--- config.mk ---
export PLATFORM = ihp-sg13g2
export DESIGN_NAME = tdm_mult_engine_flat
export DESIGN_NICKNAME = d
export VERILOG_FILES = /design/src/rtl/tdm_mult_engine_pkg.sv /design/src/rtl/tdm_mult_engine_if.sv /design/src/rtl/tdm_mult_engine_arb.sv /design/src/rtl/tdm_mult_engine.sv /design/src/flat_wrapper.sv
export SDC_FILE = /design/constraint.sdc
export NUM_CORES = 1
export LEC_CHECK = 0
export BUFFER_PORTS_ARGS = -buffer_cell sg13g2_buf_1
export CAP_MARGIN = 5
export CORE_AREA = 35 35 247 250
export CTS_CLUSTER_SIZE = 6
export DETAILED_ROUTE_END_ITERATION = 6
export DIE_AREA = 0 0 282 285
export HOLD_SLACK_MARGIN = 0.08
export PLACE_DENSITY = 0.86
export SYNTH_ARGS = -nofsm -noshare
export SYNTH_HDL_FRONTEND = slang
export SYNTH_SLANG_ARGS = --single-unit
export TNS_END_PERCENT = 5
--- constraint.sdc ---
create_clock -name clk -period 3.5 [get_ports clk]
set_input_delay 0.175 -clock clk [delete_from_list [all_inputs] [get_ports clk]]
set_output_delay 0.175 -clock clk [all_outputs]
set_load 0.05 [all_outputs]
--- src/rtl/tdm_mult_engine_pkg.sv ---
// rtl/tdm_mult_engine_pkg.sv - shared types, default widths and round-robin helper for the TDM multiplier
// Package tdm_pkg: default parameter values, channel index / pipeline stage types,
// and rr_next(), the rotating first-set search used by the grant arbiter.
package tdm_pkg;

  localparam int NUM_CH_DEF     = 4;
  localparam int DATA_W_DEF     = 8;
  localparam int COEF_W_DEF     = 8;
  localparam int FIFO_DEPTH_DEF = 8;
  localparam int PROD_W_DEF     = DATA_W_DEF + COEF_W_DEF;

  // rr_next works on a fixed 16-wide request vector so one function serves every NUM_CH.
  localparam int MAX_CH    = 16;
  localparam int MAX_IDX_W = 4;

  typedef logic [$clog2(NUM_CH_DEF)-1:0] ch_idx_t;

  typedef struct packed {
    logic                  valid;
    ch_idx_t               ch;
    logic [DATA_W_DEF-1:0] a;
    logic [COEF_W_DEF-1:0] b;
    logic [PROD_W_DEF-1:0] m;
  } pipe_stage_t;

  // Returns {found, index} of the first set req bit at or after ptr, wrapping at n.
  // Scanned from the far end so the entry closest to ptr is the last (winning) write.
  function automatic logic [MAX_IDX_W:0] rr_next(input logic [MAX_IDX_W-1:0] ptr,
                                                 input logic [MAX_CH-1:0]    req,
                                                 input int                   n);
    logic [MAX_IDX_W:0] res;
    int                 idx;
    res = '0;
    for (int k = MAX_CH - 1; k >= 0; k--) begin
      if (k < n) begin
        idx = int'(ptr) + k;
        if (idx >= n) idx = idx - n;
        if (req[idx]) res = {1'b1, MAX_IDX_W'(idx)};
      end
    end
    return res;
  endfunction

endpackage

--- src/rtl/tdm_mult_engine_if.sv ---
// rtl/tdm_mult_engine_if.sv - channel input and tagged result stream interface
// Signals: din/din_valid/din_ready (per-channel sample handshakes),
//          dout/dout_ch/dout_valid/dout_ready (result stream).
// master: traffic source and result sink; slave: the engine.
interface tdm_mult_engine_if #(
  parameter int NUM_CH = 4,
  parameter int DATA_W = 8,
  parameter int COEF_W = 8
);
  logic [NUM_CH*DATA_W-1:0]     din;
  logic [NUM_CH-1:0]            din_valid;
  logic [NUM_CH-1:0]            din_ready;
  logic [DATA_W+COEF_W-1:0]     dout;
  logic [$clog2(NUM_CH)-1:0]    dout_ch;
  logic                         dout_valid;
  logic                         dout_ready;

  modport master (output din, din_valid, dout_ready,
                  input  din_ready, dout, dout_ch, dout_valid);
  modport slave  (input  din, din_valid, dout_ready,
                  output din_ready, dout, dout_ch, dout_valid);
endinterface

--- src/rtl/tdm_mult_engine_arb.sv ---
// rtl/tdm_mult_engine_arb.sv - combinational work-conserving round-robin grant
// Ports: req_i (pending channels), enable_i (issue credit available), ptr_i (scan start),
//        grant_o (one-hot), grant_idx_o (binary index), grant_v_o (a grant was issued).
module rr_grant_arbiter
  import tdm_pkg::*;
#(
  parameter int NUM_CH = 4
) (
  input  logic [NUM_CH-1:0]         req_i,
  input  logic                      enable_i,
  input  logic [$clog2(NUM_CH)-1:0] ptr_i,
  output logic [NUM_CH-1:0]         grant_o,
  output logic [$clog2(NUM_CH)-1:0] grant_idx_o,
  output logic                      grant_v_o
);
  localparam int CH_W = $clog2(NUM_CH);

  logic [MAX_IDX_W:0] pick;

  always_comb begin
    pick        = rr_next(MAX_IDX_W'(ptr_i), MAX_CH'(req_i), NUM_CH);
    grant_v_o   = enable_i & pick[MAX_IDX_W];
    grant_idx_o = CH_W'(pick[MAX_IDX_W-1:0]);
    grant_o     = '0;
    if (grant_v_o) grant_o[grant_idx_o] = 1'b1;
  end
endmodule

--- src/rtl/tdm_mult_engine.sv ---
// rtl/tdm_mult_engine.sv - round-robin TDM multiplier with per-channel coefficients and output FIFO
// Ports: clk, rst (sync, active-high), bus (tdm_mult_engine_if.slave).
// Build option TDM_MULT_ACCUM_EN: emit per-channel running sums instead of raw products.
module tdm_mult_engine
  import tdm_pkg::*;
#(
  parameter int NUM_CH     = NUM_CH_DEF,
  parameter int DATA_W     = DATA_W_DEF,
  parameter int COEF_W     = COEF_W_DEF,
  parameter int FIFO_DEPTH = FIFO_DEPTH_DEF
) (
  input  logic               clk,
  input  logic               rst,
  tdm_mult_engine_if.slave   bus
);
  localparam int PW   = DATA_W + COEF_W;
  localparam int CH_W = $clog2(NUM_CH);
  localparam int AW   = $clog2(FIFO_DEPTH);
  localparam int CW   = AW + 1;

  typedef struct packed {
    logic              valid;
    logic [CH_W-1:0]   ch;
    logic [DATA_W-1:0] a;
    logic [COEF_W-1:0] b;
  } s1_t;

  typedef struct packed {
    logic            valid;
    logic [CH_W-1:0] ch;
    logic [PW-1:0]   m;
  } s2_t;

  logic [NUM_CH-1:0] hold_v_q, hold_v_d;
  logic [DATA_W-1:0] hold_q [NUM_CH];
  logic [COEF_W-1:0] coef_q [NUM_CH];
  logic [CH_W-1:0]   ptr_q, ptr_d;
  s1_t               s1_q;
  s2_t               s2_q;

  logic [PW-1:0]     fifo_data_q [FIFO_DEPTH];
  logic [CH_W-1:0]   fifo_ch_q   [FIFO_DEPTH];
  logic [AW-1:0]     wr_ptr_q, rd_ptr_q;
  logic [CW-1:0]     count_q;

  logic [NUM_CH-1:0] grant, accept;
  logic [CH_W-1:0]   grant_idx;
  logic              grant_v, issue_ok, push, pop;
  logic [CW-1:0]     inflight;
  logic [PW-1:0]     s3_data;

  // Credit check counts results still in S1/S2 so the FIFO can never be overrun;
  // a pop in the same cycle is deliberately not credited.
  assign inflight = CW'(s1_q.valid) + CW'(s2_q.valid);
  assign issue_ok = (count_q + inflight) < CW'(FIFO_DEPTH);

  rr_grant_arbiter #(.NUM_CH(NUM_CH)) u_arb (
    .req_i       (hold_v_q),
    .enable_i    (issue_ok),
    .ptr_i       (ptr_q),
    .grant_o     (grant),
    .grant_idx_o (grant_idx),
    .grant_v_o   (grant_v)
  );

  // A granted hold register may be refilled in the same cycle it drains.
  assign bus.din_ready = ~hold_v_q | grant;
  assign accept        = bus.din_valid & bus.din_ready;
  assign hold_v_d      = (hold_v_q & ~grant) | accept;
  assign ptr_d         = (grant_idx == CH_W'(NUM_CH - 1)) ? '0 : grant_idx + 1'b1;

  assign push           = s2_q.valid;
  assign bus.dout_valid = (count_q != '0);
  assign pop            = bus.dout_valid & bus.dout_ready;
  assign bus.dout       = bus.dout_valid ? fifo_data_q[rd_ptr_q] : '0;
  assign bus.dout_ch    = bus.dout_valid ? fifo_ch_q[rd_ptr_q]   : '0;

`ifdef TDM_MULT_ACCUM_EN
  logic [PW-1:0] acc_q [NUM_CH];

  assign s3_data = acc_q[s2_q.ch] + s2_q.m;

  always_ff @(posedge clk) begin
    if (rst) begin
      for (int i = 0; i < NUM_CH; i++) acc_q[i] <= '0;
    end else if (s2_q.valid) begin
      acc_q[s2_q.ch] <= s3_data;
    end
  end
`else
  assign s3_data = s2_q.m;
`endif

  // Control state
  always_ff @(posedge clk) begin
    if (rst) begin
      hold_v_q <= '0;
      ptr_q    <= '0;
      s1_q     <= '0;
      s2_q     <= '0;
      wr_ptr_q <= '0;
      rd_ptr_q <= '0;
      count_q  <= '0;
      for (int i = 0; i < NUM_CH; i++) coef_q[i] <= '0;
    end else begin
      hold_v_q <= hold_v_d;
      if (grant_v) ptr_q <= ptr_d;
      for (int i = 0; i < NUM_CH; i++) begin
        if (grant[i]) coef_q[i] <= coef_q[i] + 1'b1;
      end
      s1_q.valid <= grant_v;
      s1_q.ch    <= grant_idx;
      s1_q.a     <= hold_q[grant_idx];
      s1_q.b     <= coef_q[grant_idx];
      s2_q.valid <= s1_q.valid;
      s2_q.ch    <= s1_q.ch;
      s2_q.m     <= PW'(s1_q.a) * PW'(s1_q.b);
      if (push) wr_ptr_q <= wr_ptr_q + 1'b1;
      if (pop)  rd_ptr_q <= rd_ptr_q + 1'b1;
      count_q <= count_q + CW'(push) - CW'(pop);
    end
  end

  // Datapath storage; contents are qualified by hold_v_q / count_q so need no reset.
  always_ff @(posedge clk) begin
    for (int i = 0; i < NUM_CH; i++) begin
      if (accept[i]) hold_q[i] <= bus.din[i*DATA_W +: DATA_W];
    end
    if (push) begin
      fifo_data_q[wr_ptr_q] <= s3_data;
      fifo_ch_q[wr_ptr_q]   <= s2_q.ch;
    end
  end
endmodule
--- src/flat_wrapper.sv ---
// flat-port wrapper written by rule: the top's interface ports become plain ports
module tdm_mult_engine_flat import tdm_pkg::*;
#(
  parameter int NUM_CH     = NUM_CH_DEF,
  parameter int DATA_W     = DATA_W_DEF,
  parameter int COEF_W     = COEF_W_DEF,
  parameter int FIFO_DEPTH = FIFO_DEPTH_DEF
)
  (clk, rst, bus_din, bus_din_valid, bus_dout_ready, bus_din_ready, bus_dout, bus_dout_ch, bus_dout_valid);
  tdm_mult_engine_if #(.NUM_CH(NUM_CH), .DATA_W(DATA_W), .COEF_W(COEF_W)) bus_i ();
  input  logic clk;
  input  logic rst;
  input wire logic [$bits(bus_i.din)-1:0] bus_din;
  input wire logic [$bits(bus_i.din_valid)-1:0] bus_din_valid;
  input wire logic [$bits(bus_i.dout_ready)-1:0] bus_dout_ready;
  output wire logic [$bits(bus_i.din_ready)-1:0] bus_din_ready;
  output wire logic [$bits(bus_i.dout)-1:0] bus_dout;
  output wire logic [$bits(bus_i.dout_ch)-1:0] bus_dout_ch;
  output wire logic [$bits(bus_i.dout_valid)-1:0] bus_dout_valid;
  assign bus_i.din = bus_din;
  assign bus_i.din_valid = bus_din_valid;
  assign bus_i.dout_ready = bus_dout_ready;
  assign bus_din_ready = bus_i.din_ready;
  assign bus_dout = bus_i.dout;
  assign bus_dout_ch = bus_i.dout_ch;
  assign bus_dout_valid = bus_i.dout_valid;
  tdm_mult_engine #(.NUM_CH(NUM_CH), .DATA_W(DATA_W), .COEF_W(COEF_W), .FIFO_DEPTH(FIFO_DEPTH)) u_core (.clk(clk), .rst(rst), .bus(bus_i));
endmodule
# Word-level counts from Yosys, hierarchy flattened
# Memory sizes are Yosys's and may differ from the RTL's. A register that Yosys moved wholly into a read port is not among the register bits.
# Index checks and enable logic that the tools add are counted.
# Widths: inputs -> output; s select.
[totals]
reg_bits = 38
mem_bits_rw = 208
input_bits = 39
out_inout_bits = 23
elab_cells = 117
mem_count = 4
[classes]
add_sub_neg = 18
mul = 1
order_cmp = 11
n_eq_ne = 1
mux = 58
bitwise_logic = 12
n_reduce_logical = 2
[memory_table]
columns = ["name", "depth", "word_bits", "rd", "rd_clocked_by_memory_dff", "write_ports", "line_no", "source"]
rows = [
  ["u_core.fifo_data_q", 8, 16, 1, 1, 1, "tdm_mult_engine.sv:41", "logic [PW-1:0] fifo_data_q [FIFO_DEPTH];"],
  ["u_core.coef_q", 4, 8, 5, 1, 4, "tdm_mult_engine.sv:36", "logic [COEF_W-1:0] coef_q [NUM_CH];"],
  ["u_core.hold_q", 4, 8, 1, 1, 4, "tdm_mult_engine.sv:35", "logic [DATA_W-1:0] hold_q [NUM_CH];"],
  ["u_core.fifo_ch_q", 8, 2, 1, 1, 1, "tdm_mult_engine.sv:42", "logic [CH_W-1:0] fifo_ch_q [FIFO_DEPTH];"],
]
[op_table]
columns = ["cell", "n"]
rows = [
  ["$lt 32x6->1 const B", 4],
  ["$mux 32", 4],
  ["$mux 1", 33],
  ["$add 8x1->8 const B", 4],
  ["$ge 32x4->1 const B", 1],
  ["$mux 8", 4],
  ["$sub 32x4->32 const B", 1],
  ["$mux 5", 4],
  ["$bmux 1 s4", 4],
  ["$mul 8x8->16", 1],
  ["$mux 16", 1],
  ["$mux 3", 4],
  ["$and 4x4->4", 2],
  ["$not 4->4", 2],
  ["$or 4x4->4", 2],
  ["$sub 3x3->4 const B", 2],
  ["$add 2x2->3 const B", 2],
  ["$add 3x1->3 const B", 2],
  ["$ge 3x3->1 const B", 2],
  ["$add 4x1->4", 1],
  ["$add 4x4->4", 1],
  ["$lt 4x4->1 const B", 1],
  ["$mux 2", 2],
  ["$mux 4", 1],
  ["14 further kinds", 18],
]

# Logic depth before layout (Yosys ltp)
# Gate-level depths: netlist of run 1.
[logic_depth]
depth_word = 19
depth_mapped = 18
mapped_depth_nobuf = 14

# Cells and area by module
# Synthesis of run 1 repeated with hierarchy kept, for this count alone.
[hier_totals]
hier_cells = 1346
area_unflattened_um2 = 26444.2
[modules_own_cells]
columns = ["module", "instances", "cells_each", "area_per_inst_um2", "seq_area_each_um2"]
rows = [
  ["tdm_mult_engine", 1, 1325, 26235.5, 12982.0],
  ["rr_grant_arbiter", 1, 21, 208.7, 0.0],
]

# Worst setup path after synthesis of run 1
# Ideal clock, no wire load.
[synth_timing]
path_type = "flip-flop to flip-flop"
startpoint = "register, netlist name u_core.s1_q[3]"
endpoint = "register u_core.s2_q (netlist bit u_core.s3_data[15])"
setup_time_ns = 0.132
t_arrival_ns = 2.328
t_required_ns = 3.368
slack_ns = 1.040
stages_incl_launch_ff = 18
path_buffers = 3
path_cell_list = "dfrbpq_1 -> buf_16 -> nand4_1 -> o21ai_1 -> xor2_1 -> nand3_1 -> a21o_1 -> buf_2 -> and2_1 -> or3_1 -> a21o_1 -> buf_2 -> a221oi_1 -> o21ai_1 -> and4_1 -> a221oi_1 -> a221oi_1 -> nor3_1"
[synth_via]
elab_chain_len = 1
[synth_lines]
columns = ["element", "line_no", "source"]
rows = [
  ["$mul 8x8->16", "tdm_mult_engine.sv:117", "s2_q.m <= PW'(s1_q.a) * PW'(s1_q.b);"],
  ["end, declared", "tdm_mult_engine.sv:39", "s2_t s2_q;"],
]
# Every way passes these cells.
# A chain may end at the register's enable or synchronous reset.

# Worst setup path in the final report of run 1
[layout_timing]
startpoint = "register, netlist name u_core.s1_q[9]"
endpoint = "register u_core.s2_q (netlist bit u_core.s3_data[14])"
[layout_via]
elab_chain_len = 1
[layout_lines]
columns = ["element", "line_no"]
rows = [
  ["$mul 8x8->16", "tdm_mult_engine.sv:117"],
]
# Every way passes these cells.

==> results.py, run 1 <==
metrics = {
    "worst_setup_path": {
        "end_kind": "flip-flop",
        "path_delay_family": "compound AO/OA/AOI/OAI gates",
        "slowest_stage": "nand4_1",
        "crit_buf_inv": 2,
        "cp_cell_sequence": "buf_1, buf_1, nand4_1, o21ai_1, nand2b_1, a221oi_1, xnor2_1, a21o_2, nand3_1, a221oi_1, a221oi_1, a221oi_1, nand4_1, a221oi_1, or4_1, o21ai_1",
        "crit_path_max_fanout": 8,
        "max_stage_delay_ns": 0.29,
        "worst_path_most_repeated_cell": "a221oi_1",
        "arrival_ns": 3.26,
        "required_ns": 3.69,
        "crit_path_start_kind": "flip-flop",
        "crit_type": "flip-flop to flip-flop",
    },
    "timing": {
        "skew_ns": 0.01589,
        "hold_slack_ns": 0.2231,
        "tightest_slew_ns": 0.9563,
        "layout_min_cycle_time_ns": 3.062,
        "drv_fanout": 0,
        "worst_slack_ns": 0.4377,
        "max_slew_margin_pct": 61.86,
        "finalHoldViolations": 0,
        "fmax_mhz": 326.6,
        "fin_crit_sh_pct": 87.49,
        "finalSetupTns_ns": 0,
        "finalSetupViolCount": 0,
        "grt_setup_unrepaired": "no",
        "drv_slew": 0,
    },
    "clock_tree": {
        "tritoncts": "built",
        "clockBufferDepth": 3,
        "clk_latency_ns": 0.32,
        "cts_hold_buf": 37,
        "clock-sinks": 265,
        "root_buffer": "buf_8",
        "post-cts-setup-buffer-count": 0,
        "ctsResizeCount": 0,
        "h-tree-depth": 3,
        "cts_buffers": 54,
        "clkSlewWorstSetupHoldPaths_ns": 0.02,
    },
    "detailed_routing": {
        "firstDrtPassIters": 4,
        "drc": 0,
        "wirelength_mm": 45.82,
        "metal4WireLength_mm": 1.363,
        "drtAntennaViolNets": 0,
        "wire_per_inst_um": 26.14,
        "vias_per_cell": 6.052,
        "wl_metal2_mm": 26.03,
        "dr.first_iter.drc_count": 450,
        "num_vias": 10610,
        "wl_metal3_mm": 18.43,
    },
    "global_route": {
        "grt_pass1_wl_mm": 72.50,
        "antenna_found_initial": 0,
        "grt_pass1_vias": 10810,
        "overflow": 0,
        "grt_util_all_layers_pct": 7.374,
        "grt_max_degree": 9,
    },
    "floorplanning": {
        "tapCellCount": 0,
        "core_area_um2": 44810,
        "rows": 56,
        "fp.dieW_um": 282,
        "die_area_um2": 80370,
        "die_y_um": 285,
        "pin_count": 62,
        "start_util_pct": 59.42,
    },
    "synth": {
        "yosysTopAreaCellShare_pct": 48.76,
        "ys_types": 35,
        "ys_ff_latch": 265,
        "yosys.area.top_type": "dfrbpq_1",
        "synthCells": 1372,
        "ys_warn_count": 1,
        "synth.yosys.seq_area_share_pct": 48.76,
        "syn_avg_cell_area_um2": 19.41,
        "syn_area_um2": 26630,
        "synth.top_cells.by_area": "dfrbpq_1 (49%), mux2_1 (12%), mux4_1 (7.4%)",
    },
    "finish": {
        "area_growth_pct": 17.97,
        "antenna_cells": 0,
        "fin_nets": 1789,
        "drive_gt1_share_pct": 3.594,
        "mostFrequentLayoutCells": "dfrbpq_1 (265), tiehi (265), mux2_1 (179)",
    },
    "place": {
        "pre_cts_ws_ns": 0.5526,
        "numPortBuffers": 61,
        "routabilityCongestion": 0.5204,
        "hpwlAfterDp_mm": 32.89,
    },
    "pwr": {
        "finalPower_mw": 8.154,
        "peakVddDrop_mv": 7.111,
        "leakage_nw": 1066,
        "power_density_nw_per_um2": 259.6,
    },
    "worst_hold_path": {
        "worstHoldPathType": "input port to flip-flop",
    },
    "run_status": {
        "outcome": "finished clean",
    },
    "flow_run": {
        "drv_cap": 0,
    },
}
metrics by stage:
step	std cells	instance area [um^2]	util, %
floorplan	1636	28540	-
global placement	1657	28400	63.38
detailed placement	1657	28400	63.38
CTS	1753	31410	70.10
global route	1753	31410	70.10
finish	1753	31410	70.10
cell usage after synthesis:
library cell and instances:
inv_1 38, nand3b_1 3, nand2_1 125, nand3_1 28
a21oi_2 1, dfrbpq_1 265, a221oi_1 13, and2_1 32
mux2_1 179, buf_2 9, mux4_1 52, or3_1 4
a21o_2 1, and4_1 1, buf_4 3, a22oi_1 17
a21o_1 13, nor2_1 107, nor2b_1 29, xor2_1 50
o21ai_1 65, buf_16 5, a21oi_1 59, nor3_1 18
or2_1 9, and3_1 5, buf_1 100, buf_8 4
or4_1 1, nand4_1 14, nand2_2 3, xnor2_1 79
nand2b_1 35, tiehi 1, nor4_1 4
tightest hold or removal path: stages:
cell and delay (ns):
buf_1 0.07, and2_1 0.11, xnor2_1 0.11, nor2_1 0.03
state kept, by name, summed over array words and instances, names as in the netlist, named ones only:
register,count
u_core.coef_q,32
u_core.count_q,4
u_core.fifo_ch_q,16
u_core.fifo_data_q,128
u_core.hold_q,32
u_core.hold_v_q,4
u_core.ptr_q,2
u_core.push,1
u_core.rd_ptr_q,3
u_core.s1_q,19
u_core.s2_q,2
u_core.s3_data,16
u_core.wr_ptr_q,3
cell type report:
class	instances	area, um^2
repair buffers	179	1635
tie cells	265	1923
multi-input cells	947	12260
inverters	38	206.8
clock inverters	2	16.33
fillers	1854	13400
clock buffers	57	2390
flip-flops and latches	265	12980
per-layer routing:
| metal | global-route usage (%) | part of all wire, % | vias to the layer above |
|---|---|---|---|
| Metal2 | 19.53 | 57 | 4893 |
| Metal5 | 0 | 0.013 | - |
| Metal3 | 10.81 | 40 | 242 |
| Metal1 | - | - | 5473 |
| Metal4 | 0.1059 | 3.0 | 2 |
power by group:
part,internal [mW],total (mW),switching [mW]
Combinational,0.311,0.614,0.302
Sequential,4.29,4.38,0.0903
Clock,2.17,3.16,0.986
Total,6.77,8.15,1.38
worst paths after layout:
| path | depth (start not counted) | end | startpoint | slack (ns) |
|---|---|---|---|---|
| hold reg to reg | 1 | u_core.s2_q[17]$_SDFF_PP0_ | u_core.s1_q[17]$_SDFF_PP0_ | 0.26 |
| hold / removal | 4 | flip-flop | bus_dout_ready | 0.22 |
| setup reg to reg | 16 | u_core.s3_data[14]$_SDFF_PP0_ | u_core.s1_q[9]$_SDFF_PP0_ | 0.44 |
| setup / recovery | 16 | u_core.s3_data[14]$_SDFF_PP0_ | u_core.s1_q[9]$_SDFF_PP0_ | 0.44 |
cell families (layout without fill, tap and decap cells):
logic type | Yosys count | count (layout) | share of synthesized area (%)
buffers and inverters | 159 | 276 | 5.179
AOI/OAI and AO/OA | 169 | 169 | 6.355
and+or+nand+nor | 418 | 418 | 13.01
DFF | 265 | 265 | 48.76
other | 1 | 265 | 0.02726
xor gates and xnor gates | 129 | 129 | 7.033
muxes | 231 | 231 | 19.64
Power figures use the tool's default switching activity.
==> run 2, diff against run 1 <==
--- a/config.mk
+++ b/config.mk
@@ -7,10 +7,10 @@
 export LEC_CHECK = 0
 export BUFFER_PORTS_ARGS = -buffer_cell sg13g2_buf_1
 export CAP_MARGIN = 5
-export CORE_AREA = 35 35 247 250
+export CORE_AREA = 17 17 229 232
 export CTS_CLUSTER_SIZE = 6
 export DETAILED_ROUTE_END_ITERATION = 6
-export DIE_AREA = 0 0 282 285
+export DIE_AREA = 0 0 246 249
 export HOLD_SLACK_MARGIN = 0.08
 export PLACE_DENSITY = 0.86
 export SYNTH_ARGS = -nofsm -noshare
==> run 2 against run 1 <==
  * Setup slack improved by 0.078 ns
  * Global-route usage rose by 2.6 points
  * Via count barely moved
  * Die area fell by 24%
  * First-iteration DRC count rose by 55%
  * Cell count fell by 0.17%
  * Routed wire length rose by 0.21%
  * Clock power barely moved
  * Sequential cell count did not move
  * Critical path type unchanged
  * Largest power group unchanged
  * Hold slack got worse by 0.013 ns
  * Clock-buffer cell count did not move
==> results.py, run 2 (synthesized netlist as in run 1, its figures left out) <==
metrics = {
    "place": {
        "pre_cts_ws_ns": 0.5415,
        "routabilityCongestion": 0.5342,
        "hpwlAfterDp_mm": 31.82,
        "numPortBuffers": 61,
    },
    "timing": {
        "fmax_mhz": 335.1,
        "worst_slack_ns": 0.5156,
        "max_slew_margin_pct": 60.11,
        "layout_min_cycle_time_ns": 2.984,
        "drv_fanout": 0,
        "grt_setup_unrepaired": "no",
        "tightest_slew_ns": 1.000,
        "finalSetupViolCount": 0,
        "finalHoldViolations": 0,
        "fin_crit_sh_pct": 85.27,
        "finalSetupTns_ns": 0,
        "skew_ns": 0.01070,
        "drv_slew": 0,
    },
    "worst_setup_path": {
        "required_ns": 3.68,
        "cp_cell_sequence": "buf_1, nand2_1, o21ai_1, xor2_1, a21o_1, nand3_1, and2_1, or3_1, a21o_1, a221oi_1, o21ai_1, and4_1, a221oi_1, a221oi_1, nor3_1",
        "worst_path_most_repeated_cell": "a221oi_1",
        "crit_path_start_kind": "flip-flop",
        "crit_path_max_fanout": 8,
        "arrival_ns": 3.16,
        "max_stage_delay_ns": 0.27,
        "crit_buf_inv": 1,
        "crit_type": "flip-flop to flip-flop",
        "end_kind": "flip-flop",
        "path_delay_family": "compound AO/OA/AOI/OAI gates",
        "slowest_stage": "dfrbpq_1",
    },
    "clock_tree": {
        "clockBufferDepth": 3,
        "clock-sinks": 265,
        "clk_latency_ns": 0.32,
        "cts_buffers": 54,
        "ctsResizeCount": 0,
        "clkSlewWorstSetupHoldPaths_ns": 0.02,
        "tritoncts": "built",
        "root_buffer": "buf_8",
        "h-tree-depth": 3,
    },
    "floorplanning": {
        "core_area_um2": 44810,
        "pin_count": 62,
        "tapCellCount": 0,
        "rows": 56,
        "die_y_um": 249,
        "start_util_pct": 59.42,
        "die_area_um2": 61250,
        "fp.dieW_um": 246,
    },
    "detailed_routing": {
        "drc": 0,
        "num_vias": 10600,
        "wl_metal2_mm": 26.60,
        "wirelength_mm": 45.92,
        "metal4WireLength_mm": 1.790,
        "drtAntennaViolNets": 0,
        "firstDrtPassIters": 4,
        "wire_per_inst_um": 26.24,
        "dr.first_iter.drc_count": 696,
        "vias_per_cell": 6.058,
        "wl_metal3_mm": 17.48,
        "highest_layer": "Metal5",
    },
    "finish": {
        "fillers": 1835,
        "fin_nets": 1786,
        "drive_gt1_share_pct": 3.714,
        "antenna_cells": 0,
        "mostFrequentLayoutCells": "dfrbpq_1 (265), tiehi (265), mux2_1 (179)",
        "area_growth_pct": 17.90,
        "top_regs": "u_core.fifo_data_q: 128 flops, u_core.coef_q: 32 flops, u_core.hold_q: 32 flops",
        "regMostFlops": "u_core.fifo_data_q",
        "largest_reg_flops": 128,
    },
    "worst_hold_path": {
        "worstHoldPathType": "input port to flip-flop",
    },
    "global_route": {
        "grt_max_degree": 9,
        "grt_pass1_vias": 10650,
        "overflow": 0,
        "grt_pass1_wl_mm": 72.69,
        "antenna_found_initial": 0,
        "grt_util_all_layers_pct": 9.939,
    },
    "pwr": {
        "leakage_nw": 1072,
        "power_density_nw_per_um2": 259.3,
        "peakVddDrop_mv": 10.85,
    },
    "flow_run": {
        "drv_cap": 0,
    },
    "run_status": {
        "outcome": "finished clean",
    },
}
## run 2: cell count changes in the layout (fill, tap and decap cells not counted)
cell,before,now
buf_2,0,2
buf_1,142,137
## run 2: timing repair
item,in CTS,in global routing
setup buffers,0,0
setup endpoints to repair,0,0
endpoints found under the hold margin,38,0
hold buffers,37,0
## run 2: final timing paths
| kind | from | end | slack [ns] | cells past startpoint |
|---|---|---|---|---|
| setup / recovery | u_core.s1_q[10]$_SDFF_PP0_ | u_core.s3_data[15]$_SDFF_PP0_ | 0.52 | 15 |
| hold / removal | bus_dout_ready | u_core.rd_ptr_q[0]$_SDFFE_PP0P_ | 0.21 | 4 |
| setup reg to reg | u_core.s1_q[10]$_SDFF_PP0_ | u_core.s3_data[15]$_SDFF_PP0_ | 0.52 | 15 |
| hold reg to reg | u_core.s1_q[16]$_SDFF_PP0_ | u_core.s2_q[16]$_SDFF_PP0_ | 0.27 | 1 |
## run 2: cell type report
| class | instances | area, um^2 | area share (%) |
|---|---|---|---|
| Clock buffer | 57 | 2390 | 7.612 |
| Clock inverter | 2 | 16.33 | 0.05202 |
| Inverter | 38 | 206.8 | 0.6589 |
| Timing Repair Buffer | 176 | 1617 | 5.150 |
| Sequential cell | 265 | 12980 | 41.35 |
| Multi-Input combinational cell | 947 | 12260 | 39.05 |
| Tie cell | 265 | 1923 | 6.126 |
## run 2: where the power goes
| part | switching [mW] | total, mW | internal, mW |
|---|---|---|---|
| registers | 0.0898 | 4.38 | 4.29 |
| clock network | 0.976 | 3.15 | 2.17 |
| logic | 0.298 | 0.609 | 0.310 |
| total | 1.36 | 8.14 | 6.77 |
## run 2: metal layers
metal,GRT usage (%),vias to the layer above
Metal5,0,-
Metal4,0.3735,3
Metal3,13.42,316
Metal2,27.72,4828
Metal1,-,5454
## run 2: worst reg2reg max path, stage delays in order, from the launching register on
cell and delay [ns]:
dfrbpq_1 0.27, buf_1 0.21, nand2_1 0.12, o21ai_1 0.19
xor2_1 0.22, a21o_1 0.13, nand3_1 0.17, and2_1 0.14
or3_1 0.19, a21o_1 0.18, a221oi_1 0.26, o21ai_1 0.16
and4_1 0.14, a221oi_1 0.21, a221oi_1 0.14, nor3_1 0.11
## run 2: per-stage QoR
step                      power, mW  hold slack, ns  utilization (%)  instance area (um^2)  cells
final                         8.139          0.2102            70.06                 31390   1750
after global routing          8.322          0.1861            70.06                 31390   1750
after CTS                     8.125          0.1797            70.06                 31390   1750
after detailed placement      4.975          0.2767            63.34                 28380   1654
after global placement        4.950          0.2751            63.34                 28380   1654
after floorplan               4.885          0.2464                -                 28540   1636
==> run 3, diff against run 2 <==
--- a/config.mk
+++ b/config.mk
@@ -13,6 +13,7 @@
 export DIE_AREA = 0 0 246 249
 export HOLD_SLACK_MARGIN = 0.08
 export PLACE_DENSITY = 0.86
+export RECOVER_POWER = 50
 export SYNTH_ARGS = -nofsm -noshare
 export SYNTH_HDL_FRONTEND = slang
 export SYNTH_SLANG_ARGS = --single-unit
==> run 3 against run 2 <==
  * Routed wire length about the same
  * Sequential share of layout area about the same
  * Sequential power about the same
  * Power about the same
  * Critical path type unchanged
  * Design area about the same
  * Clock power about the same
  * Critical path depth unchanged
  * Largest power group unchanged
==> results.py, run 3 (synthesized netlist as in run 1, its figures left out) <==
metrics = {
    "place": {
        "dpl-instance-area_um2": 28380,
        "hpwlAfterDp_mm": 31.82,
        "numPortBuffers": 61,
        "dp_cells": 1654,
        "pre_cts_ws_ns": 0.5415,
        "routabilityCongestion": 0.5342,
    },
    "timing": {
        "drv_slew": 0,
        "grt_setup_unrepaired": "no",
        "finalHoldViolations": 0,
        "finalSetupViolCount": 0,
        "hold_slack_ns": 0.2114,
        "finalSetupTns_ns": 0,
        "worst_slack_ns": 0.5131,
        "drv_fanout": 0,
        "max_slew_margin_pct": 60.62,
        "skew_ns": 0.01088,
        "fmax_mhz": 334.8,
        "fin_crit_sh_pct": 85.34,
        "layout_min_cycle_time_ns": 2.987,
        "tightest_slew_ns": 0.9874,
    },
    "worst_setup_path": {
        "worst_path_most_repeated_cell": "a221oi_1",
        "r2r_slack_ns": 0.51,
        "reg2reg_from": "u_core.s1_q[10]$_SDFF_PP0_",
        "endpoint": "u_core.s3_data[15]$_SDFF_PP0_",
        "max_stage_delay_ns": 0.27,
        "crit_path_max_fanout": 8,
        "crit_start": "u_core.s1_q[10]$_SDFF_PP0_",
        "r2r_cells": 15,
        "crit_type": "flip-flop to flip-flop",
        "cp_cell_sequence": "buf_1, nand2_1, o21ai_1, xor2_1, a21o_1, nand3_1, and2_1, or3_1, a21o_1, a221oi_1, o21ai_1, and4_1, a221oi_1, a221oi_1, nor3_1",
        "arrival_ns": 3.16,
        "reg2reg_to": "u_core.s3_data[15]$_SDFF_PP0_",
        "end_kind": "flip-flop",
        "slowest_stage": "dfrbpq_1",
        "crit_path_start_kind": "flip-flop",
        "required_ns": 3.67,
    },
    "worst_hold_path": {
        "hp-start": "bus_dout_ready",
        "hold_depth": 4,
        "worstHoldPathType": "input port to flip-flop",
    },
    "detailed_routing": {
        "metal4WireLength_mm": 1.957,
        "wire_per_inst_um": 26.23,
        "wl_metal3_mm": 17.43,
        "firstDrtPassIters": 5,
        "vias_per_cell": 6.042,
        "drtAntennaViolNets": 0,
        "wirelength_mm": 45.91,
        "highest_layer": "Metal5",
        "dr.first_iter.drc_count": 709,
        "drc": 0,
        "wl_metal2_mm": 26.45,
        "num_vias": 10570,
    },
    "clock_tree": {
        "clockBufferDepth": 3,
        "clkSlewWorstSetupHoldPaths_ns": 0.02,
        "clk_latency_ns": 0.31,
        "cts_buffers": 54,
        "cts_hold_buf": 37,
        "h-tree-depth": 3,
        "ctsResizeCount": 0,
        "root_buffer": "buf_8",
        "clock-sinks": 265,
        "post-cts-setup-buffer-count": 0,
        "tritoncts": "built",
    },
    "global_route": {
        "grt_util_all_layers_pct": 9.939,
        "grt_pass1_wl_mm": 72.69,
        "antenna_found_initial": 0,
        "grt_max_degree": 9,
        "overflow": 0,
        "grt_pass1_vias": 10650,
    },
    "floorplanning": {
        "die_y_um": 249,
        "core_area_um2": 44810,
        "rows": 56,
        "die_area_um2": 61250,
        "pin_count": 62,
        "start_util_pct": 59.42,
        "tapCellCount": 0,
        "fp.dieW_um": 246,
    },
    "finish": {
        "drive_gt1_share_pct": 3.657,
        "design_area_um2": 31390,
        "area_growth_pct": 17.89,
        "fillers": 1836,
        "mostFrequentLayoutCells": "dfrbpq_1 (265), tiehi (265), mux2_1 (179)",
        "top_regs": "u_core.fifo_data_q: 128 flops, u_core.coef_q: 32 flops, u_core.hold_q: 32 flops",
        "fin_nets": 1786,
        "largest_reg_flops": 128,
        "final_cell_count_no_fill": 1750,
        "regMostFlops": "u_core.fifo_data_q",
        "antenna_cells": 0,
    },
    "pwr": {
        "peakVddDrop_mv": 10.86,
        "leakage_nw": 1072,
        "power_density_nw_per_um2": 259.2,
    },
    "flow_run": {
        "drv_cap": 0,
    },
    "run_status": {
        "outcome": "finished clean",
    },
}
## run 3: changes by cell type in the layout (fill, tap and decap cells not counted)
cell   previous run  this run
buf_2             2         1
buf_1           137       138
## run 3: critical path, delay by kind of cell (launching register included)
| kind | cells | cell delay, ns |
|---|---|---|
| simple gates | 6 | 0.87 |
| xor+xnor | 1 | 0.22 |
| buf+inv | 1 | 0.21 |
| flops | 1 | 0.27 |
| compound gates | 7 | 1.27 |
## run 3: area by class of cell
class	count	area, um^2	share of cell area (%)
Clock buffer	57	2390	7.612
Clock inverter	2	16.33	0.05202
Inverter	38	206.8	0.6589
Tie cell	265	1923	6.127
Sequential cell	265	12980	41.36
Multi-Input combinational cell	947	12260	39.05
Timing Repair Buffer	176	1615	5.144
## run 3: report_power, final
| part | total (mW) | switching (mW) | internal, mW |
|---|---|---|---|
| clock | 3.14 | 0.973 | 2.17 |
| combinational | 0.608 | 0.298 | 0.310 |
| sequential | 4.38 | 0.0897 | 4.29 |
| total | 8.14 | 1.36 | 6.77 |
## run 3: per-stage QoR
stage,total power [mW],utilization [%]
floorplan,4.885,-
global placement,4.950,63.34
detailed placement,4.975,63.34
CTS,8.125,70.06
global route,8.322,70.06
finish,8.135,70.06
## run 3: how the worst min path moves through the flow
stage | slack [ns] | end
floorplan | 0.25 | u_core.s2_q[16]$_SDFF_PP0_
global placement | 0.28 | u_core.s2_q[16]$_SDFF_PP0_
detailed placement | 0.28 | u_core.s2_q[16]$_SDFF_PP0_
CTS | 0.18 | flip-flop
global route | 0.19 | flip-flop
finish | 0.21 | u_core.rd_ptr_q[0]$_SDFFE_PP0P_
## run 3: layer usage
layer,vias to the layer above,global-route usage [%]
Metal4,6,0.3735
Metal5,-,0
Metal1,5454,-
Metal2,4783,27.72
Metal3,330,13.42
